This run uses the IHP SG13G2 PDK with a modified .lib file. The gates' delay, capacitance and power values were changed, so the results differ from those of the original IHP SG13G2. The other PDK files (.lef, .gds, wire RC) are unchanged.

`src/rtl/ofs_fim_pcie_ss_rx_hdr_to_sb_pkg.sv`:
```
// Shared types and defaults for the RX header-to-sideband shim.
// Latency: n/a (declarations only).
// Backpressure: n/a.
package ofs_fim_pcie_ss_rx_hdr_to_sb_pkg;

    // Default in-band PCIe SS header size in bytes
    localparam int HDR_BYTES_DEFAULT = 32;

    // Packet-level state of the header-to-sideband converter
    typedef enum logic [1:0] {
        IDLE  = 2'd0,   // waiting for an SOP beat
        BODY  = 2'd1,   // packet in progress, carry holds live bytes
        FLUSH = 2'd2    // tlast taken, carry still holds the final bytes
    } t_hdr_sb_state;

endpackage

```
`src/rtl/ofs_fim_pcie_ss_rx_hdr_to_sb_if.sv`:
```
// Stream bundle around the header-to-sideband shim: aligned input, sideband-header output.
// Latency: n/a (wires only).
// Backpressure: tready per direction; slave modport is the shim, master is its environment.
interface ofs_fim_pcie_ss_rx_hdr_to_sb_if
    import ofs_fim_pcie_ss_rx_hdr_to_sb_pkg::*;
#(
    parameter int TDATA_WIDTH = 512,
    parameter int HDR_WIDTH   = HDR_BYTES_DEFAULT * 8
);
    // Aligned input stream, header in-band at slot 0 on SOP
    logic                       in_tvalid;
    logic                       in_tready;
    logic [TDATA_WIDTH-1:0]     in_tdata;
    logic [TDATA_WIDTH/8-1:0]   in_tkeep;
    logic                       in_tlast;
    logic                       in_sop;

    // Payload-only output stream with the header moved to sideband
    logic                       out_tvalid;
    logic                       out_tready;
    logic [TDATA_WIDTH-1:0]     out_tdata;
    logic [TDATA_WIDTH/8-1:0]   out_tkeep;
    logic                       out_tlast;
    logic                       out_hvalid;
    logic [HDR_WIDTH-1:0]       out_hdr;

    modport slave (
        input  in_tvalid, in_tdata, in_tkeep, in_tlast, in_sop,
        output in_tready,
        output out_tvalid, out_tdata, out_tkeep, out_tlast, out_hvalid, out_hdr,
        input  out_tready
    );

    modport master (
        output in_tvalid, in_tdata, in_tkeep, in_tlast, in_sop,
        input  in_tready,
        input  out_tvalid, out_tdata, out_tkeep, out_tlast, out_hvalid, out_hdr,
        output out_tready
    );

endinterface

```
`src/rtl/ofs_fim_pcie_ss_rx_hdr_to_sb_pipe.sv`:
```
// One-entry output register for a valid/ready stream of W-bit beats.
// Latency: 1 cycle from in_vld&in_rdy to out_vld.
// Backpressure: in_rdy when empty or being drained; data held while out_vld&!out_rdy.
module ofs_fim_pcie_ss_rx_hdr_to_sb_pipe #(
    parameter int W = 1
) (
    input  logic         clk,
    input  logic         rst_n,
    input  logic         in_vld,
    input  logic [W-1:0] in_dat,
    output logic         in_rdy,
    output logic         out_vld,
    input  logic         out_rdy,
    output logic [W-1:0] out_dat
);

    // Accept a new beat whenever the slot is empty or drains this cycle
    assign in_rdy = !out_vld || out_rdy;

    // Register the beat; stall holds contents untouched
    always_ff @(posedge clk) begin
        if (!rst_n) begin
            out_vld <= 1'b0;
            out_dat <= '0;
        end else if (in_rdy) begin
            out_vld <= in_vld;
            if (in_vld) begin
                out_dat <= in_dat;
            end
        end
    end

endmodule

```
`src/rtl/ofs_fim_pcie_ss_rx_hdr_to_sb.sv`:
```
// Strips the slot-0 in-band header to sideband and shifts payload down by HDR_BYTES.
// Latency: 1 cycle after the 2nd input beat (multi-beat) or after the only beat (single-beat).
// Backpressure: in_tready follows the output register; dropped for one cycle while flushing.
module ofs_fim_pcie_ss_rx_hdr_to_sb
    import ofs_fim_pcie_ss_rx_hdr_to_sb_pkg::*;
#(
    parameter int TDATA_WIDTH = 512,
    parameter int HDR_WIDTH   = HDR_BYTES_DEFAULT * 8
) (
    input  logic                          clk,
    input  logic                          rst_n,
    ofs_fim_pcie_ss_rx_hdr_to_sb_if.slave bus
);

    localparam int DW = TDATA_WIDTH;
    localparam int HW = HDR_WIDTH;
    localparam int KW = DW / 8;
    localparam int HK = HW / 8;
    localparam int CW = DW - HW;   // carried (upper) data width
    localparam int CK = CW / 8;

    typedef struct packed {
        logic          hvalid;
        logic [HW-1:0] hdr;
        logic          tlast;
        logic [KW-1:0] tkeep;
        logic [DW-1:0] tdata;
    } beat_t;

    t_hdr_sb_state state;
    logic [CW-1:0] carry_dat;
    logic [CK-1:0] carry_keep;
    logic [HW-1:0] hdr_q;
    logic          hdr_pend;     // header not yet attached to an output beat

    logic          ld_rdy;
    logic          acc;
    logic          nxt_vld;
    beat_t         nxt;
    logic          q_vld;
    beat_t         q;

    logic [HW-1:0] lo_dat;
    logic [HK-1:0] lo_keep;
    logic [CW-1:0] up_dat;
    logic [CK-1:0] up_keep;

    assign lo_dat  = bus.in_tdata[HW-1:0];
    assign lo_keep = bus.in_tkeep[HK-1:0];
    assign up_dat  = bus.in_tdata[DW-1:HW];
    assign up_keep = bus.in_tkeep[KW-1:HK];

    assign bus.in_tready = rst_n && (state != FLUSH) && ld_rdy;
    assign acc           = bus.in_tvalid && bus.in_tready;

    // Build the candidate output beat from the input beat and the carry
    always_comb begin
        nxt     = '0;
        nxt_vld = 1'b0;
        case (state)
            IDLE: begin
                // Single-beat packet: the upper half goes straight out
                if (acc && bus.in_sop && bus.in_tlast) begin
                    nxt_vld    = 1'b1;
                    nxt.hvalid = 1'b1;
                    nxt.hdr    = lo_dat;
                    nxt.tlast  = 1'b1;
                    nxt.tkeep  = {{HK{1'b0}}, up_keep};
                    nxt.tdata  = {{HW{1'b0}}, up_dat};
                end
            end
            BODY: begin
                if (acc) begin
                    nxt_vld    = 1'b1;
                    nxt.hvalid = hdr_pend;
                    nxt.hdr    = hdr_q;
                    nxt.tlast  = bus.in_tlast && (up_keep == '0);
                    nxt.tkeep  = {lo_keep, carry_keep};
                    nxt.tdata  = {lo_dat, carry_dat};
                end
            end
            FLUSH: begin
                nxt_vld    = 1'b1;
                nxt.hdr    = hdr_q;
                nxt.tlast  = 1'b1;
                nxt.tkeep  = {{HK{1'b0}}, carry_keep};
                nxt.tdata  = {{HW{1'b0}}, carry_dat};
            end
            default: ;
        endcase
    end

    // Packet FSM with carry and header registers
    always_ff @(posedge clk) begin
        if (!rst_n) begin
            state      <= IDLE;
            carry_dat  <= '0;
            carry_keep <= '0;
            hdr_q      <= '0;
            hdr_pend   <= 1'b0;
        end else begin
            case (state)
                IDLE: begin
                    // A non-SOP beat here is dropped
                    if (acc && bus.in_sop) begin
                        hdr_q      <= lo_dat;
                        carry_dat  <= up_dat;
                        carry_keep <= up_keep;
                        if (!bus.in_tlast) begin
                            hdr_pend <= 1'b1;
                            state    <= BODY;
                        end
                    end
                end
                BODY: begin
                    if (acc) begin
                        carry_dat  <= up_dat;
                        carry_keep <= up_keep;
                        hdr_pend   <= 1'b0;
                        if (bus.in_tlast) begin
                            state <= (up_keep == '0) ? IDLE : FLUSH;
                        end
                    end
                end
                FLUSH: begin
                    if (ld_rdy) begin
                        state <= IDLE;
                    end
                end
                default: state <= IDLE;
            endcase
        end
    end

    // Beats outside a packet mean the upstream aligner lost SOP framing
    a_sop_in_idle: assert property (@(posedge clk) disable iff (!rst_n)
        (state == IDLE && acc) |-> bus.in_sop)
        else $error("rx_hdr_to_sb: non-SOP beat accepted while idle, dropped");

    ofs_fim_pcie_ss_rx_hdr_to_sb_pipe #(
        .W ($bits(beat_t))
    ) u_out_reg (
        .clk     (clk),
        .rst_n   (rst_n),
        .in_vld  (nxt_vld),
        .in_dat  (nxt),
        .in_rdy  (ld_rdy),
        .out_vld (q_vld),
        .out_rdy (bus.out_tready),
        .out_dat (q)
    );

    assign bus.out_tvalid = q_vld;
    assign bus.out_tdata  = q.tdata;
    assign bus.out_tkeep  = q.tkeep;
    assign bus.out_tlast  = q.tlast;
    assign bus.out_hvalid = q.hvalid;
    assign bus.out_hdr    = q.hdr;

endmodule

```
`src/flat_wrapper.sv`:
```
// flat-port wrapper written by rule: the top's interface ports become plain ports
module ofs_fim_pcie_ss_rx_hdr_to_sb_flat import ofs_fim_pcie_ss_rx_hdr_to_sb_pkg::*;
#(
    parameter int TDATA_WIDTH = 512,
    parameter int HDR_WIDTH   = HDR_BYTES_DEFAULT * 8
)
  (clk, rst_n, bus_in_tvalid, bus_in_tdata, bus_in_tkeep, bus_in_tlast, bus_in_sop, bus_in_tready, bus_out_tvalid, bus_out_tdata, bus_out_tkeep, bus_out_tlast, bus_out_hvalid, bus_out_hdr, bus_out_tready);
  ofs_fim_pcie_ss_rx_hdr_to_sb_if #(.TDATA_WIDTH(TDATA_WIDTH), .HDR_WIDTH(HDR_WIDTH)) bus_i ();
  input  logic clk;
  input  logic rst_n;
  input wire logic [$bits(bus_i.in_tvalid)-1:0] bus_in_tvalid;
  input wire logic [$bits(bus_i.in_tdata)-1:0] bus_in_tdata;
  input wire logic [$bits(bus_i.in_tkeep)-1:0] bus_in_tkeep;
  input wire logic [$bits(bus_i.in_tlast)-1:0] bus_in_tlast;
  input wire logic [$bits(bus_i.in_sop)-1:0] bus_in_sop;
  output wire logic [$bits(bus_i.in_tready)-1:0] bus_in_tready;
  output wire logic [$bits(bus_i.out_tvalid)-1:0] bus_out_tvalid;
  output wire logic [$bits(bus_i.out_tdata)-1:0] bus_out_tdata;
  output wire logic [$bits(bus_i.out_tkeep)-1:0] bus_out_tkeep;
  output wire logic [$bits(bus_i.out_tlast)-1:0] bus_out_tlast;
  output wire logic [$bits(bus_i.out_hvalid)-1:0] bus_out_hvalid;
  output wire logic [$bits(bus_i.out_hdr)-1:0] bus_out_hdr;
  input wire logic [$bits(bus_i.out_tready)-1:0] bus_out_tready;
  assign bus_i.in_tvalid = bus_in_tvalid;
  assign bus_i.in_tdata = bus_in_tdata;
  assign bus_i.in_tkeep = bus_in_tkeep;
  assign bus_i.in_tlast = bus_in_tlast;
  assign bus_i.in_sop = bus_in_sop;
  assign bus_in_tready = bus_i.in_tready;
  assign bus_out_tvalid = bus_i.out_tvalid;
  assign bus_out_tdata = bus_i.out_tdata;
  assign bus_out_tkeep = bus_i.out_tkeep;
  assign bus_out_tlast = bus_i.out_tlast;
  assign bus_out_hvalid = bus_i.out_hvalid;
  assign bus_out_hdr = bus_i.out_hdr;
  assign bus_i.out_tready = bus_out_tready;
  ofs_fim_pcie_ss_rx_hdr_to_sb #(.TDATA_WIDTH(TDATA_WIDTH), .HDR_WIDTH(HDR_WIDTH)) u_core (.clk(clk), .rst_n(rst_n), .bus(bus_i));
endmodule
```
`config.mk`:
```
export PLATFORM = ihp-sg13g2
export DESIGN_NAME = ofs_fim_pcie_ss_rx_hdr_to_sb_flat
export DESIGN_NICKNAME = d
export VERILOG_FILES = /design/src/rtl/ofs_fim_pcie_ss_rx_hdr_to_sb_pkg.sv /design/src/rtl/ofs_fim_pcie_ss_rx_hdr_to_sb_if.sv /design/src/rtl/ofs_fim_pcie_ss_rx_hdr_to_sb_pipe.sv /design/src/rtl/ofs_fim_pcie_ss_rx_hdr_to_sb.sv /design/src/flat_wrapper.sv
export SDC_FILE = /design/constraint.sdc
export NUM_CORES = 2
export LEC_CHECK = 0
export ABC_CLOCK_PERIOD_IN_PS = 5500
export BUFFER_PORTS_ARGS = -buffer_cell sg13g2_buf_2
export CORE_MARGIN = 25
export CORE_UTILIZATION = 55
export CTS_CLUSTER_DIAMETER = 200
export DETAILED_ROUTE_END_ITERATION = 7
export LIB_FILES = /design/modified/sg13g2_stdcell_typ_1p20V_25C.lib
export PLACE_DENSITY = 0.81
export SLEW_MARGIN = 25
export SYNTH_ARGS = -nofsm -noshare
export SYNTH_HDL_FRONTEND = slang
export SYNTH_SLANG_ARGS = --single-unit
```
`constraint.sdc`:
```
create_clock -name clk -period 5.5 [get_ports clk]
set_input_delay 0.55 -clock clk [delete_from_list [all_inputs] [get_ports clk]]
set_output_delay 0.55 -clock clk [all_outputs]
set_load 0.02 [all_outputs]
```
`ihp-sg13g2_excerpts/config.mk`:
```
# Some lines of ihp-sg13g2/config.mk
# The design's config.mk overrides what is set with ?=.
export DONT_USE_CELLS += \
sg13g2_lgcp_1 \
sg13g2_sighold \
sg13g2_slgcp_1 \
sg13g2_dfrbp_2
export IO_PLACER_V ?= Metal2
export IO_PLACER_H ?= Metal3
export CORE_MARGIN ?= 17.5
export PLACE_DENSITY ?= 0.65
export MIN_ROUTING_LAYER    ?= Metal2
export MAX_ROUTING_LAYER    ?= Metal5
```
`ihp-sg13g2_excerpts/tech.lef`:
```
# Some lines of ihp-sg13g2/lef/sg13g2_tech.lef
LAYER Metal2
  TYPE ROUTING ;
  DIRECTION VERTICAL ;
  PITCH 0.48 ;
  WIDTH 0.20 ;
END Metal2
LAYER Metal3
  TYPE ROUTING ;
  DIRECTION HORIZONTAL ;
  PITCH 0.42 ;
  WIDTH 0.20 ;
END Metal3
LAYER Metal4
  TYPE ROUTING ;
  DIRECTION VERTICAL ;
  PITCH 0.48 ;
  WIDTH 0.20 ;
END Metal4
LAYER Metal5
  TYPE ROUTING ;
  DIRECTION HORIZONTAL ;
  PITCH 0.42 ;
  WIDTH 0.20 ;
END Metal5
# Some lines of ihp-sg13g2/lef/sg13g2_stdcell.lef
SITE CoreSite
  CLASS CORE ;
  SIZE 0.48 BY 3.78 ;
END CoreSite
```
`ihp-sg13g2_excerpts/setRC.tcl`:
```
# Some lines of ihp-sg13g2/setRC.tcl
# kohm/um and pF/um, for estimates until the routed wires are extracted.
set_layer_rc -layer Metal2 -resistance 2.53519E-03 -capacitance 1.69121E-04
set_layer_rc -layer Metal3 -resistance 1.54329E-03 -capacitance 1.82832E-04
set_layer_rc -layer Metal4 -resistance 6.31424E-04 -capacitance 1.66454E-04
set_layer_rc -layer Metal5 -resistance 6.84051E-04 -capacitance 8.57431E-05
set_wire_rc -signal -resistance 2.07259E-03 -capacitance 1.73072E-04
set_wire_rc -clock -resistance 2.48603E-03 -capacitance 1.44812E-04
```
`ihp-sg13g2_excerpts/modified/cells.lib`:
```
/* Modified .lib (not the original IHP SG13G2 values) */
/* An excerpt, not the whole library; the values are the modified ones that the flow read. Cells:
   for some kinds of gate, the type with the most total area after synthesis. Some cells of the
   worst setup path after synthesis are included. Some of that path's arcs have their delay table,
   with only the index points near the path's slews and loads. Of an arc's conditions, only those
   that set its delay on the path are kept. The other tables are samples, cut to their first index
   points. Other cells, attributes and tables are omitted. */
/* /design/modified/sg13g2_stdcell_typ_1p20V_25C.lib (modified) */
library (sg13g2_stdcell_typ_1p20V_25C) {
  delay_model : table_lookup;
  capacitive_load_unit (1,pf);
  leakage_power_unit : "1pW";
  time_unit : "1ns";
  voltage_unit : "1V";
  input_threshold_pct_fall : 50;
  input_threshold_pct_rise : 50;
  nom_voltage : 1.2;
  output_threshold_pct_fall : 50;
  output_threshold_pct_rise : 50;
  slew_lower_threshold_pct_fall : 20;
  slew_lower_threshold_pct_rise : 20;
  slew_upper_threshold_pct_fall : 80;
  slew_upper_threshold_pct_rise : 80;
  power_lut_template (POWER_7x7ds1) {
    variable_1 : input_transition_time;
    variable_2 : total_output_net_capacitance;
  }
  lu_table_template (TIMING_DELAY_7x7ds1) {
    variable_1 : input_net_transition;
    variable_2 : total_output_net_capacitance;
  }
  power_lut_template (passive_POWER_7x1ds1) {
    variable_1 : input_transition_time;
  }
  cell (sg13g2_a21oi_2) {
    area : 14.5152;
    pin (Y) {
      direction : "output";
      function : "!((A1*A2)+B1)";
      timing () {
        related_pin : "B1";
        timing_sense : negative_unate;
        timing_type : combinational;
        when : "(A1 * !A2)";
        cell_rise (TIMING_DELAY_7x7ds1) {
          index_1 ("0.0186, 0.0966, 0.174, 0.3294");
          index_2 ("0.001, 0.0468");
          values ( \
            "0.0590928, 0.260481", \
            "0.0970998, 0.312278", \
            "0.119318, 0.362112", \
            "0.149537, 0.449655" \
          );
        }
      }
    }
    pin (A1) {
      direction : "input";
      capacitance : 0.00697565;
    }
    pin (A2) {
      direction : "input";
      capacitance : 0.00729634;
    }
    pin (B1) {
      direction : "input";
      capacitance : 0.00676813;
    }
  }
  cell (sg13g2_a221oi_1) {
    area : 14.5152;
    cell_leakage_power : 145.228;
    pin (Y) {
      direction : "output";
      function : "!((A1*A2)+(B1*B2)+C1)";
    }
    pin (A1) {
      direction : "input";
      capacitance : 0.00355986;
    }
    pin (A2) {
      direction : "input";
      capacitance : 0.00360296;
    }
    pin (B1) {
      direction : "input";
      capacitance : 0.00350944;
    }
    pin (B2) {
      direction : "input";
      capacitance : 0.00362471;
    }
    pin (C1) {
      direction : "input";
      capacitance : 0.00342708;
    }
  }
  cell (sg13g2_and2_1) {
    area : 9.072;
    cell_leakage_power : 163.756;
    pin (X) {
      direction : "output";
      function : "(A*B)";
      timing () {
        related_pin : "A";
        timing_sense : positive_unate;
        timing_type : combinational;
        cell_rise (TIMING_DELAY_7x7ds1) {
          index_1 ("0.0186, 0.0966, 0.174");
          index_2 ("0.001, 0.0234");
          values ( \
            "0.105413, 0.21478", \
            "0.156595, 0.26751", \
            "0.190181, 0.30241" \
          );
        }
      }
    }
    pin (A) {
      direction : "input";
      capacitance : 0.00211032;
    }
    pin (B) {
      direction : "input";
      capacitance : 0.00210498;
    }
  }
  cell (sg13g2_buf_16) {
    area : 45.36;
    pin (X) {
      direction : "output";
      function : "A";
      timing () {
        related_pin : "A";
        timing_sense : positive_unate;
        timing_type : combinational;
        cell_rise (TIMING_DELAY_7x7ds1) {
          index_1 ("0.0186, 0.0966, 0.174");
          index_2 ("0.001, 0.3744");
          values ( \
            "0.0688426, 0.159829", \
            "0.11514, 0.207594", \
            "0.145172, 0.240106" \
          );
        }
      }
    }
    pin (A) {
      direction : "input";
      capacitance : 0.0151744;
    }
  }
  cell (sg13g2_buf_4) {
    area : 14.5152;
    pin (X) {
      direction : "output";
      function : "A";
      timing () {
        related_pin : "A";
        timing_sense : positive_unate;
        timing_type : combinational;
        cell_fall (TIMING_DELAY_7x7ds1) {
          index_1 ("0.0186, 0.0966, 0.174");
          index_2 ("0.001, 0.0936");
          values ( \
            "0.0768069, 0.155775", \
            "0.122809, 0.203018", \
            "0.153166, 0.23594" \
          );
        }
      }
    }
    pin (A) {
      direction : "input";
      capacitance : 0.00329491;
    }
  }
  cell (sg13g2_buf_8) {
    area : 23.5872;
    cell_leakage_power : 471.029;
    pin (X) {
      direction : "output";
      function : "A";
      timing () {
        related_pin : "A";
        timing_sense : positive_unate;
        timing_type : combinational;
        cell_rise (TIMING_DELAY_7x7ds1) {
          index_1 ("0.0186, 0.0966, 0.174, 0.3294");
          index_2 ("0.001, 0.1872, 0.312");
          values ( \
            "0.0687206, 0.158315, 0.212271", \
            "0.115225, 0.206265, 0.260038", \
            "0.145479, 0.238935, 0.292592", \
            "0.189228, 0.288173, 0.341396" \
          );
        }
      }
    }
    pin (A) {
      direction : "input";
      capacitance : 0.00762354;
    }
  }
  cell (sg13g2_dfrbpq_1) {
    area : 48.9888;
    cell_leakage_power : 352.256;
    pin (Q) {
      direction : "output";
      function : "IQ";
      timing () {
        related_pin : "CLK";
        timing_sense : non_unate;
        timing_type : rising_edge;
        cell_rise (TIMING_DELAY_7x7ds1) {
          index_1 ("0.0186, 0.0966");
          index_2 ("0.001, 0.0234, 0.039");
          values ( \
            "0.251662, 0.356705, 0.426444", \
            "0.312152, 0.41812, 0.488046" \
          );
        }
      }
    }
    pin (CLK) {
      direction : "input";
      capacitance : 0.00229883;
      internal_power () {
        rise_power (passive_POWER_7x1ds1) {
          index_1 ("0.0186, 0.0966");
          values ( \
            "0.0145818, 0.0140719" \
          );
        }
      }
    }
    pin (D) {
      direction : "input";
      capacitance : 0.00117828;
    }
    pin (RESET_B) {
      direction : "input";
      capacitance : 0.00422193;
    }
    ff (IQ,IQN) {
      clear : "RESET_B'";
      clocked_on : "CLK";
      next_state : "D";
    }
  }
  cell (sg13g2_inv_1) {
    area : 5.4432;
    cell_leakage_power : 78.124;
    pin (Y) {
      direction : "output";
      function : "!(A)";
      timing () {
        related_pin : "A";
        timing_sense : negative_unate;
        timing_type : combinational;
        cell_rise (TIMING_DELAY_7x7ds1) {
          index_1 ("0.0186, 0.0966");
          index_2 ("0.001, 0.0234");
          values ( \
            "0.0197421, 0.081501", \
            "0.0382401, 0.122284" \
          );
        }
      }
    }
    pin (A) {
      direction : "input";
      capacitance : 0.00306817;
    }
  }
  cell (sg13g2_mux2_1) {
    area : 18.144;
    cell_leakage_power : 246.339;
    pin (X) {
      direction : "output";
      function : "(!S*A0)+(S*A1)";
      timing () {
        related_pin : "A0";
        timing_sense : positive_unate;
        timing_type : combinational;
        cell_rise (TIMING_DELAY_7x7ds1) {
          index_1 ("0.0186, 0.0966, 0.174");
          index_2 ("0.001, 0.0234, 0.039");
          values ( \
            "0.105757, 0.200291, 0.259712", \
            "0.153296, 0.248276, 0.307826", \
            "0.185647, 0.281822, 0.341564" \
          );
        }
      }
      internal_power () {
        related_pin : "S";
        rise_power (POWER_7x7ds1) {
          index_1 ("0.0186, 0.0966");
          index_2 ("0.001, 0.0234");
          values ( \
            "0.0108014, 0.0112543", \
            "0.0106927, 0.0111226" \
          );
        }
      }
    }
    pin (A0) {
      direction : "input";
      capacitance : 0.00314202;
    }
    pin (A1) {
      direction : "input";
      capacitance : 0.00325961;
    }
    pin (S) {
      direction : "input";
      capacitance : 0.00570685;
    }
  }
  cell (sg13g2_nand2b_1) {
    area : 9.072;
    cell_leakage_power : 160.772;
    pin (Y) {
      direction : "output";
      function : "!(!A_N*B)";
    }
    pin (A_N) {
      direction : "input";
      capacitance : 0.00192827;
    }
    pin (B) {
      direction : "input";
      capacitance : 0.00260182;
    }
  }
  cell (sg13g2_nand3b_1) {
    area : 12.7008;
    pin (Y) {
      direction : "output";
      function : "!(!A_N*B*C)";
      timing () {
        related_pin : "C";
        timing_sense : negative_unate;
        timing_type : combinational;
        cell_fall (TIMING_DELAY_7x7ds1) {
          index_1 ("0.0186, 0.0966");
          index_2 ("0.001, 0.0234");
          values ( \
            "0.072884, 0.237536", \
            "0.103118, 0.274611" \
          );
        }
      }
    }
    pin (A_N) {
      direction : "input";
      capacitance : 0.0019114;
    }
    pin (B) {
      direction : "input";
      capacitance : 0.00255686;
    }
    pin (C) {
      direction : "input";
      capacitance : 0.00257126;
    }
  }
  cell (sg13g2_nor4_1) {
    area : 10.8864;
    cell_leakage_power : 77.8142;
    pin (Y) {
      direction : "output";
      function : "!(A+B+C+D)";
      timing () {
        related_pin : "A";
        timing_sense : negative_unate;
        timing_type : combinational;
        cell_rise (TIMING_DELAY_7x7ds1) {
          index_1 ("0.0186, 0.0966");
          index_2 ("0.001, 0.0234, 0.039");
          values ( \
            "0.156425, 0.516513, 0.76406", \
            "0.190567, 0.551709, 0.799882" \
          );
        }
      }
    }
    pin (A) {
      direction : "input";
      capacitance : 0.002479;
    }
    pin (B) {
      direction : "input";
      capacitance : 0.00249249;
    }
    pin (C) {
      direction : "input";
      capacitance : 0.00246703;
    }
    pin (D) {
      direction : "input";
      capacitance : 0.00235105;
    }
  }
  cell (sg13g2_o21ai_1) {
    area : 9.072;
    cell_leakage_power : 88.648;
    pin (Y) {
      direction : "output";
      function : "!((A1+A2)*B1)";
      timing () {
        related_pin : "A2";
        timing_sense : negative_unate;
        timing_type : combinational;
        cell_fall (TIMING_DELAY_7x7ds1) {
          index_1 ("0.0186, 0.0966");
          index_2 ("0.001, 0.0234, 0.039");
          values ( \
            "0.0605565, 0.205856, 0.304704", \
            "0.096351, 0.259861, 0.359986" \
          );
        }
      }
      internal_power () {
        related_pin : "B1";
        rise_power (POWER_7x7ds1) {
          index_1 ("0.0186, 0.0966");
          index_2 ("0.001, 0.0234");
          values ( \
            "0.00212315, 0.002767", \
            "0.00193088, 0.00247109" \
          );
        }
      }
    }
    pin (A1) {
      direction : "input";
      capacitance : 0.00333783;
    }
    pin (A2) {
      direction : "input";
      capacitance : 0.00330719;
    }
    pin (B1) {
      direction : "input";
      capacitance : 0.00317753;
    }
  }
  cell (sg13g2_or2_1) {
    area : 9.072;
    cell_leakage_power : 130.98;
    pin (X) {
      direction : "output";
      function : "(A+B)";
      timing () {
        related_pin : "A";
        timing_sense : positive_unate;
        timing_type : combinational;
        cell_rise (TIMING_DELAY_7x7ds1) {
          index_1 ("0.0186, 0.0966");
          index_2 ("0.001, 0.0234, 0.039");
          values ( \
            "0.0806044, 0.174948, 0.237057", \
            "0.133748, 0.22884, 0.291025" \
          );
        }
      }
    }
    pin (A) {
      direction : "input";
      capacitance : 0.00293781;
    }
    pin (B) {
      direction : "input";
      capacitance : 0.00273357;
    }
  }
  cell (sg13g2_tiehi) {
    area : 7.2576;
    cell_leakage_power : 83.0345;
    pin (L_HI) {
      direction : "output";
      function : "1";
    }
  }
}
```
The following results are with the modified .lib, not the original.
; Use of the excerpt's cells after synthesis
[synth_cell_usage]
columns = cell, n, total_area_um2
row1 = dfrbpq_1, 1382, 67702.5
row2 = o21ai_1, 1091, 9897.6
row3 = mux2_1, 544, 9870.3
row4 = a221oi_1, 545, 7910.8
row5 = and2_1, 546, 4953.3
row6 = buf_8, 153, 3608.8
row7 = nand2b_1, 292, 2649.0
row8 = buf_4, 97, 1408.0
row9 = buf_16, 15, 680.4
row10 = nor4_1, 9, 98.0
row11 = or2_1, 2, 18.1
row12 = inv_1, 3, 16.3
row13 = a21oi_2, 1, 14.5
row14 = nand3b_1, 1, 12.7
row15 = tiehi, 1, 7.3
row16 = other types (15), 1626, 13760.4
row17 = all cells, 6308, 122608.1

; Worst setup path after synthesis, arc by arc
; Ideal clock, no wire load.
[synth_path_start]
path_kind = input-to-reg
input_arrival_ns = 0.5500
[synth_path_arcs]
columns = cell, pins, edge_in_out, in_slew_ns, fanout, output_load_pF, arc_delay_ns, out_arrival_ns
row1 = buf_8, A->X, rise->rise, 0.0000, 4, 0.0098, 0.0619, 0.6119
row2 = nand3b_1, C->Y, rise->fall, 0.0218, 1, 0.0032, 0.0900, 0.7018
row3 = buf_4, A->X, fall->fall, 0.0658, 4, 0.0178, 0.1191, 0.8209
row4 = a221oi_1, A2->Y, fall->rise, 0.0370, 1, 0.0078, 0.2735, 1.0944
row5 = buf_8, A->X, rise->rise, 0.2441, 7, 0.0619, 0.1966, 1.2910
row6 = buf_16, A->X, rise->rise, 0.0646, 7, 0.0773, 0.1149, 1.4059
row7 = buf_16, A->X, rise->rise, 0.0429, 7, 0.0850, 0.1038, 1.5098
row8 = buf_8, A->X, rise->rise, 0.0441, 10, 0.0211, 0.0936, 1.6034
row9 = o21ai_1, A2->Y, rise->fall, 0.0310, 1, 0.0066, 0.1033, 1.7067
row10 = a21oi_2, B1->Y, fall->rise, 0.1138, 1, 0.0012, 0.1028, 1.8095
[synth_capture]
arrival_ns = 1.8095
required_time_ns = 5.2875
setup_slack_ns = 3.4780

The following results are with the modified .lib, not the original.
==> results by group <==
Clocking
  – Clk Latency, worst-skew pair: 0.54 ns
  – Clock slew at reported path FFs: 0.03 ns
  – CTS Root Cell: buf_16
  – Hold buffer count at cts: 0
  – H-Tree Level Count: 5
  – Resized cells post-CTS: 0
  – Post-CTS setup buffers: 0
  – CTS max path bufs: 4
  – Clock sink count: 1,382
  – CTS buffer count: 222
  – CTS tree: done

Layout
  – Footprint of the multi-input gates: 45,300 sq um
  – Layout cell share with drive strength beyond 1: 0.176
  – Final nets: 10,237
  – Most frequent cells in the layout: 1,449 x buf_2, 1,382 x dfrbpq_1, 1,382 x tiehi, 1,091 x o21ai_1, 1,031 x buf_1
  – Most common cell after layout, fill and taps aside: buf_2
  – Final std cells w/o fill: 9,667
  – Register area: 67,700 sq um
  – Area Overhead vs Synth: 26.1%
  – Number of fill cells in the layout: 9,564
  – Finished Core Util: 0.700
  – Number of inserted diodes: 0

Worst setup path
  – CP Capture Type: register
  – CP Cell Sequence: nand3b_1 -> buf_1 -> buf_1 -> buf_1 -> buf_1 -> buf_1 -> buf_1 -> buf_1 -> buf_1 -> a221oi_1 -> a21oi_1
  – Worst R2R End: u_core.u_out_reg.out_dat[192]
  – WP data arrival: 3.70 ns
  – CP top delay family: buffers and inverters
  – Critical path's slowest cell: dfrbpq_1
  – RR Startpoint: u_core.state[1]
  – Worst setup SP type: register
  – Req. time, crit path: 5.79 ns
  – R2r worst-path depth: 11
  – Cell mode on critical path: buf_1
  – Crit Path Max Fanout: 8
  – Critical Path Max Stage Delay: 0.37 ns
  – CP Buf/Inv Count: 8
  – WS Path Type: reg -> reg
  – Reg-to-reg slack, setup: 2.09 ns

Placed design
  – Placed insts: 9,431
  – Post-DP HPWL: 297 mm
  – IO Port Bufs: 1,417
  – Placer congestion estimate: 0.682

Outcome
  – Failing checks: max-fanout violations
  – Status: finished with violations

Die
  – Die ar.: 273,000 sq um
  – I/O pin count: 1,418
  – CORE AREA: 221,000 sq um
  – Chip height: 522 um
  – Cell Rows: 124
  – Die Width: 522 um
  – Initial Utilization: 0.555
  – # Taps: 0

Worst hold path
  – Min-Delay Path Class: in -> reg
  – Hold depth: 3
  – Hold wc startpoint: bus_in_tkeep[8]
  – Hold worst-path end: u_core.u_out_reg.out_dat[552]

Synthesis
  – Post-synthesis register bit count: 1,382
  – Cell area after synthesis: 123,000 sq um
  – Post-synthesis sequential area ratio: 0.552
  – Unique masters post-synth: 30
  – Cells after Synth: 6,308
  – Avg Inst Size Synth: 19.4 sq um
  – Synthesis Warnings: 1

Run
  – Max Cap Viol: 0

STA
  – Final hold vios: 0
  – Worst relative slew slack: 0.671
  – Tmin final: 3.41 ns
  – Worst-Margin Slew: 0.826 ns
  – Final slew viol count: 0
  – Max-fanout violation count: 1
  – RSZ-0062 raised after global routing: false
  – F_max: 0.293 GHz
  – Setup TNS Final: 0 ns
  – Period utilization: 0.621
  – Final clock skew: 0.0139 ns
  – Finish-stage setup viols: 0

Pwr
  – Sw Share: 0.141
  – P_sw: 4.04 mW
  – Leak: 6230 nW
  – Peak VDD IR: 5.44 mV
  – Sequential share of power: 0.650
  – Combinational share of power: 0.058
  – Clock power frac: 0.292
  – Pwr/cell area: 186 nW/um^2
  – Internal: 24.7 mW

Routing
  – Final WL: 362 mm
  – Post-route DRC: 0
  – Vias/cell: 6.36
  – Starting DRT DRC Count: 5,551
  – WL per Instance: 37.4 um
  – Via count: 61,496
  – Number of nets with antenna violations after routing: 0
  – TritonRoute pass-1 iters: 5

Global routing
  – Vias in the first global route: 61,379
  – Largest net degree at the start of global routing: 17
  – Tot GR Track Use: 0.164
  – Initial antenna violation count: 0
  – Total gr overflow: 0
  – First-pass GRT wire length: 510 mm
per-layer routing:
layer / routed length (um) / GRT usage / up-vias
Metal1: - / - / 29291
Metal3: 174000 / 0.283 / 3141
Metal5: 1400 / 0.00176 / -
Metal2: 162000 / 0.363 / 28984
Metal4: 24400 / 0.0148 / 80
cell families (layout without fill, tap and decap cells):
| family | after synthesis | in the layout | share of synthesized area |
|---|---|---|---|
| AND/OR/NAND/NOR | 1157 | 1157 | 0.0817 |
| buffers and inverters | 750 | 2728 | 0.0782 |
| flip-flops | 1382 | 1382 | 0.552 |
| multiplexers | 544 | 544 | 0.0805 |
| other | 1 | 1382 | 0.0000592 |
| AO/OA/AOI/OAI | 2474 | 2474 | 0.207 |
cell type report:
class / count / area share
flip-flops and latches: 1382 / 0.438
multi-input cells: 4175 / 0.293
repair buffers: 2489 / 0.135
clock buffers: 235 / 0.0690
tie cells: 1382 / 0.0649
inverters: 3 / 0.000106
clock inverters: 1 / 0.0000470
synthesized netlist by cell type:
library cell / number / area share
nand4_1: 4 / 0.00036
a221oi_1: 545 / 0.065
nor2_2: 1 / 0.000089
a21oi_1: 835 / 0.062
nor3_2: 1 / 0.00013
nor2_1: 1 / 0.000059
nand3b_1: 1 / 0.00010
buf_16: 15 / 0.0055
nand3_1: 3 / 0.00022
dfrbpq_1: 1382 / 0.55
inv_1: 3 / 0.00013
nor2b_1: 3 / 0.00022
nand2b_1: 292 / 0.022
nand2_1: 290 / 0.017
buf_2: 206 / 0.015
mux2_1: 544 / 0.081
buf_1: 276 / 0.016
and2_1: 546 / 0.040
and4_1: 2 / 0.00024
buf_4: 97 / 0.011
nand2_2: 1 / 0.000089
a21oi_2: 1 / 0.00012
a21o_2: 1 / 0.00012
tiehi: 1 / 0.000059
or2_1: 2 / 0.00015
o21ai_1: 1091 / 0.081
buf_8: 153 / 0.029
a21o_1: 1 / 0.00010
nor4_1: 9 / 0.00080
nor3_1: 1 / 0.000074
registers in the layout (all words and copies together) (netlist names):
| register | cells |
|---|---|
| u_core.carry_dat | 256 |
| u_core.carry_keep | 32 |
| u_core.hdr_pend | 1 |
| u_core.hdr_q | 256 |
| u_core.state | 2 |
| u_core.u_out_reg.out_dat | 834 |
| u_core.u_out_reg.out_vld | 1 |
stage by stage:
step | area [sq um] | hold slack, ns | setup slack (ns) | power, mW
2_1_floorplan | 133000 | 0.419 | 3.48 | 19.8
3_3_place_gp | 144000 | 0.441 | 1.81 | 20.4
3_5_place_dp | 144000 | 0.447 | 1.75 | 20.4
5_1_grt | 155000 | 0.167 | 1.87 | 29.2
4_1_cts | 155000 | 0.143 | 2.11 | 28.6
6_report | 155000 | 0.277 | 2.09 | 28.7
how the worst max path moves through the flow:
stage                    start                             to  slack [ns]  depth (start not counted)
6_report       u_core.state[1]  u_core.u_out_reg.out_dat[192]        2.09                         11
3_5_place_dp             rst_n  u_core.u_out_reg.out_dat[452]        1.75                         10
4_1_cts        u_core.state[1]  u_core.u_out_reg.out_dat[192]        2.11                         11
2_1_floorplan    bus_in_tvalid  u_core.u_out_reg.out_dat[784]        3.48                         10
3_3_place_gp             rst_n  u_core.u_out_reg.out_dat[446]        1.81                         10
5_1_grt        u_core.state[1]  u_core.u_out_reg.out_dat[225]        1.87                          9
power by group through the flow:
stage                     combinational (mW)  sequential, mW  clock (mW)
after floorplan                        0.906            18.9           0
after global placement                  1.57            18.8           0
after detailed placement                1.59            18.8           0
after CTS                               1.61            18.7        8.32
after global routing                    1.78            18.7        8.68
final                                   1.67            18.7        8.37
worst min-delay path: stages:
cell and delay, ns:
buf_2 0.07, nand2_1 0.04, a21oi_1 0.07
Note: power is estimated with default switching activity, not from simulation.
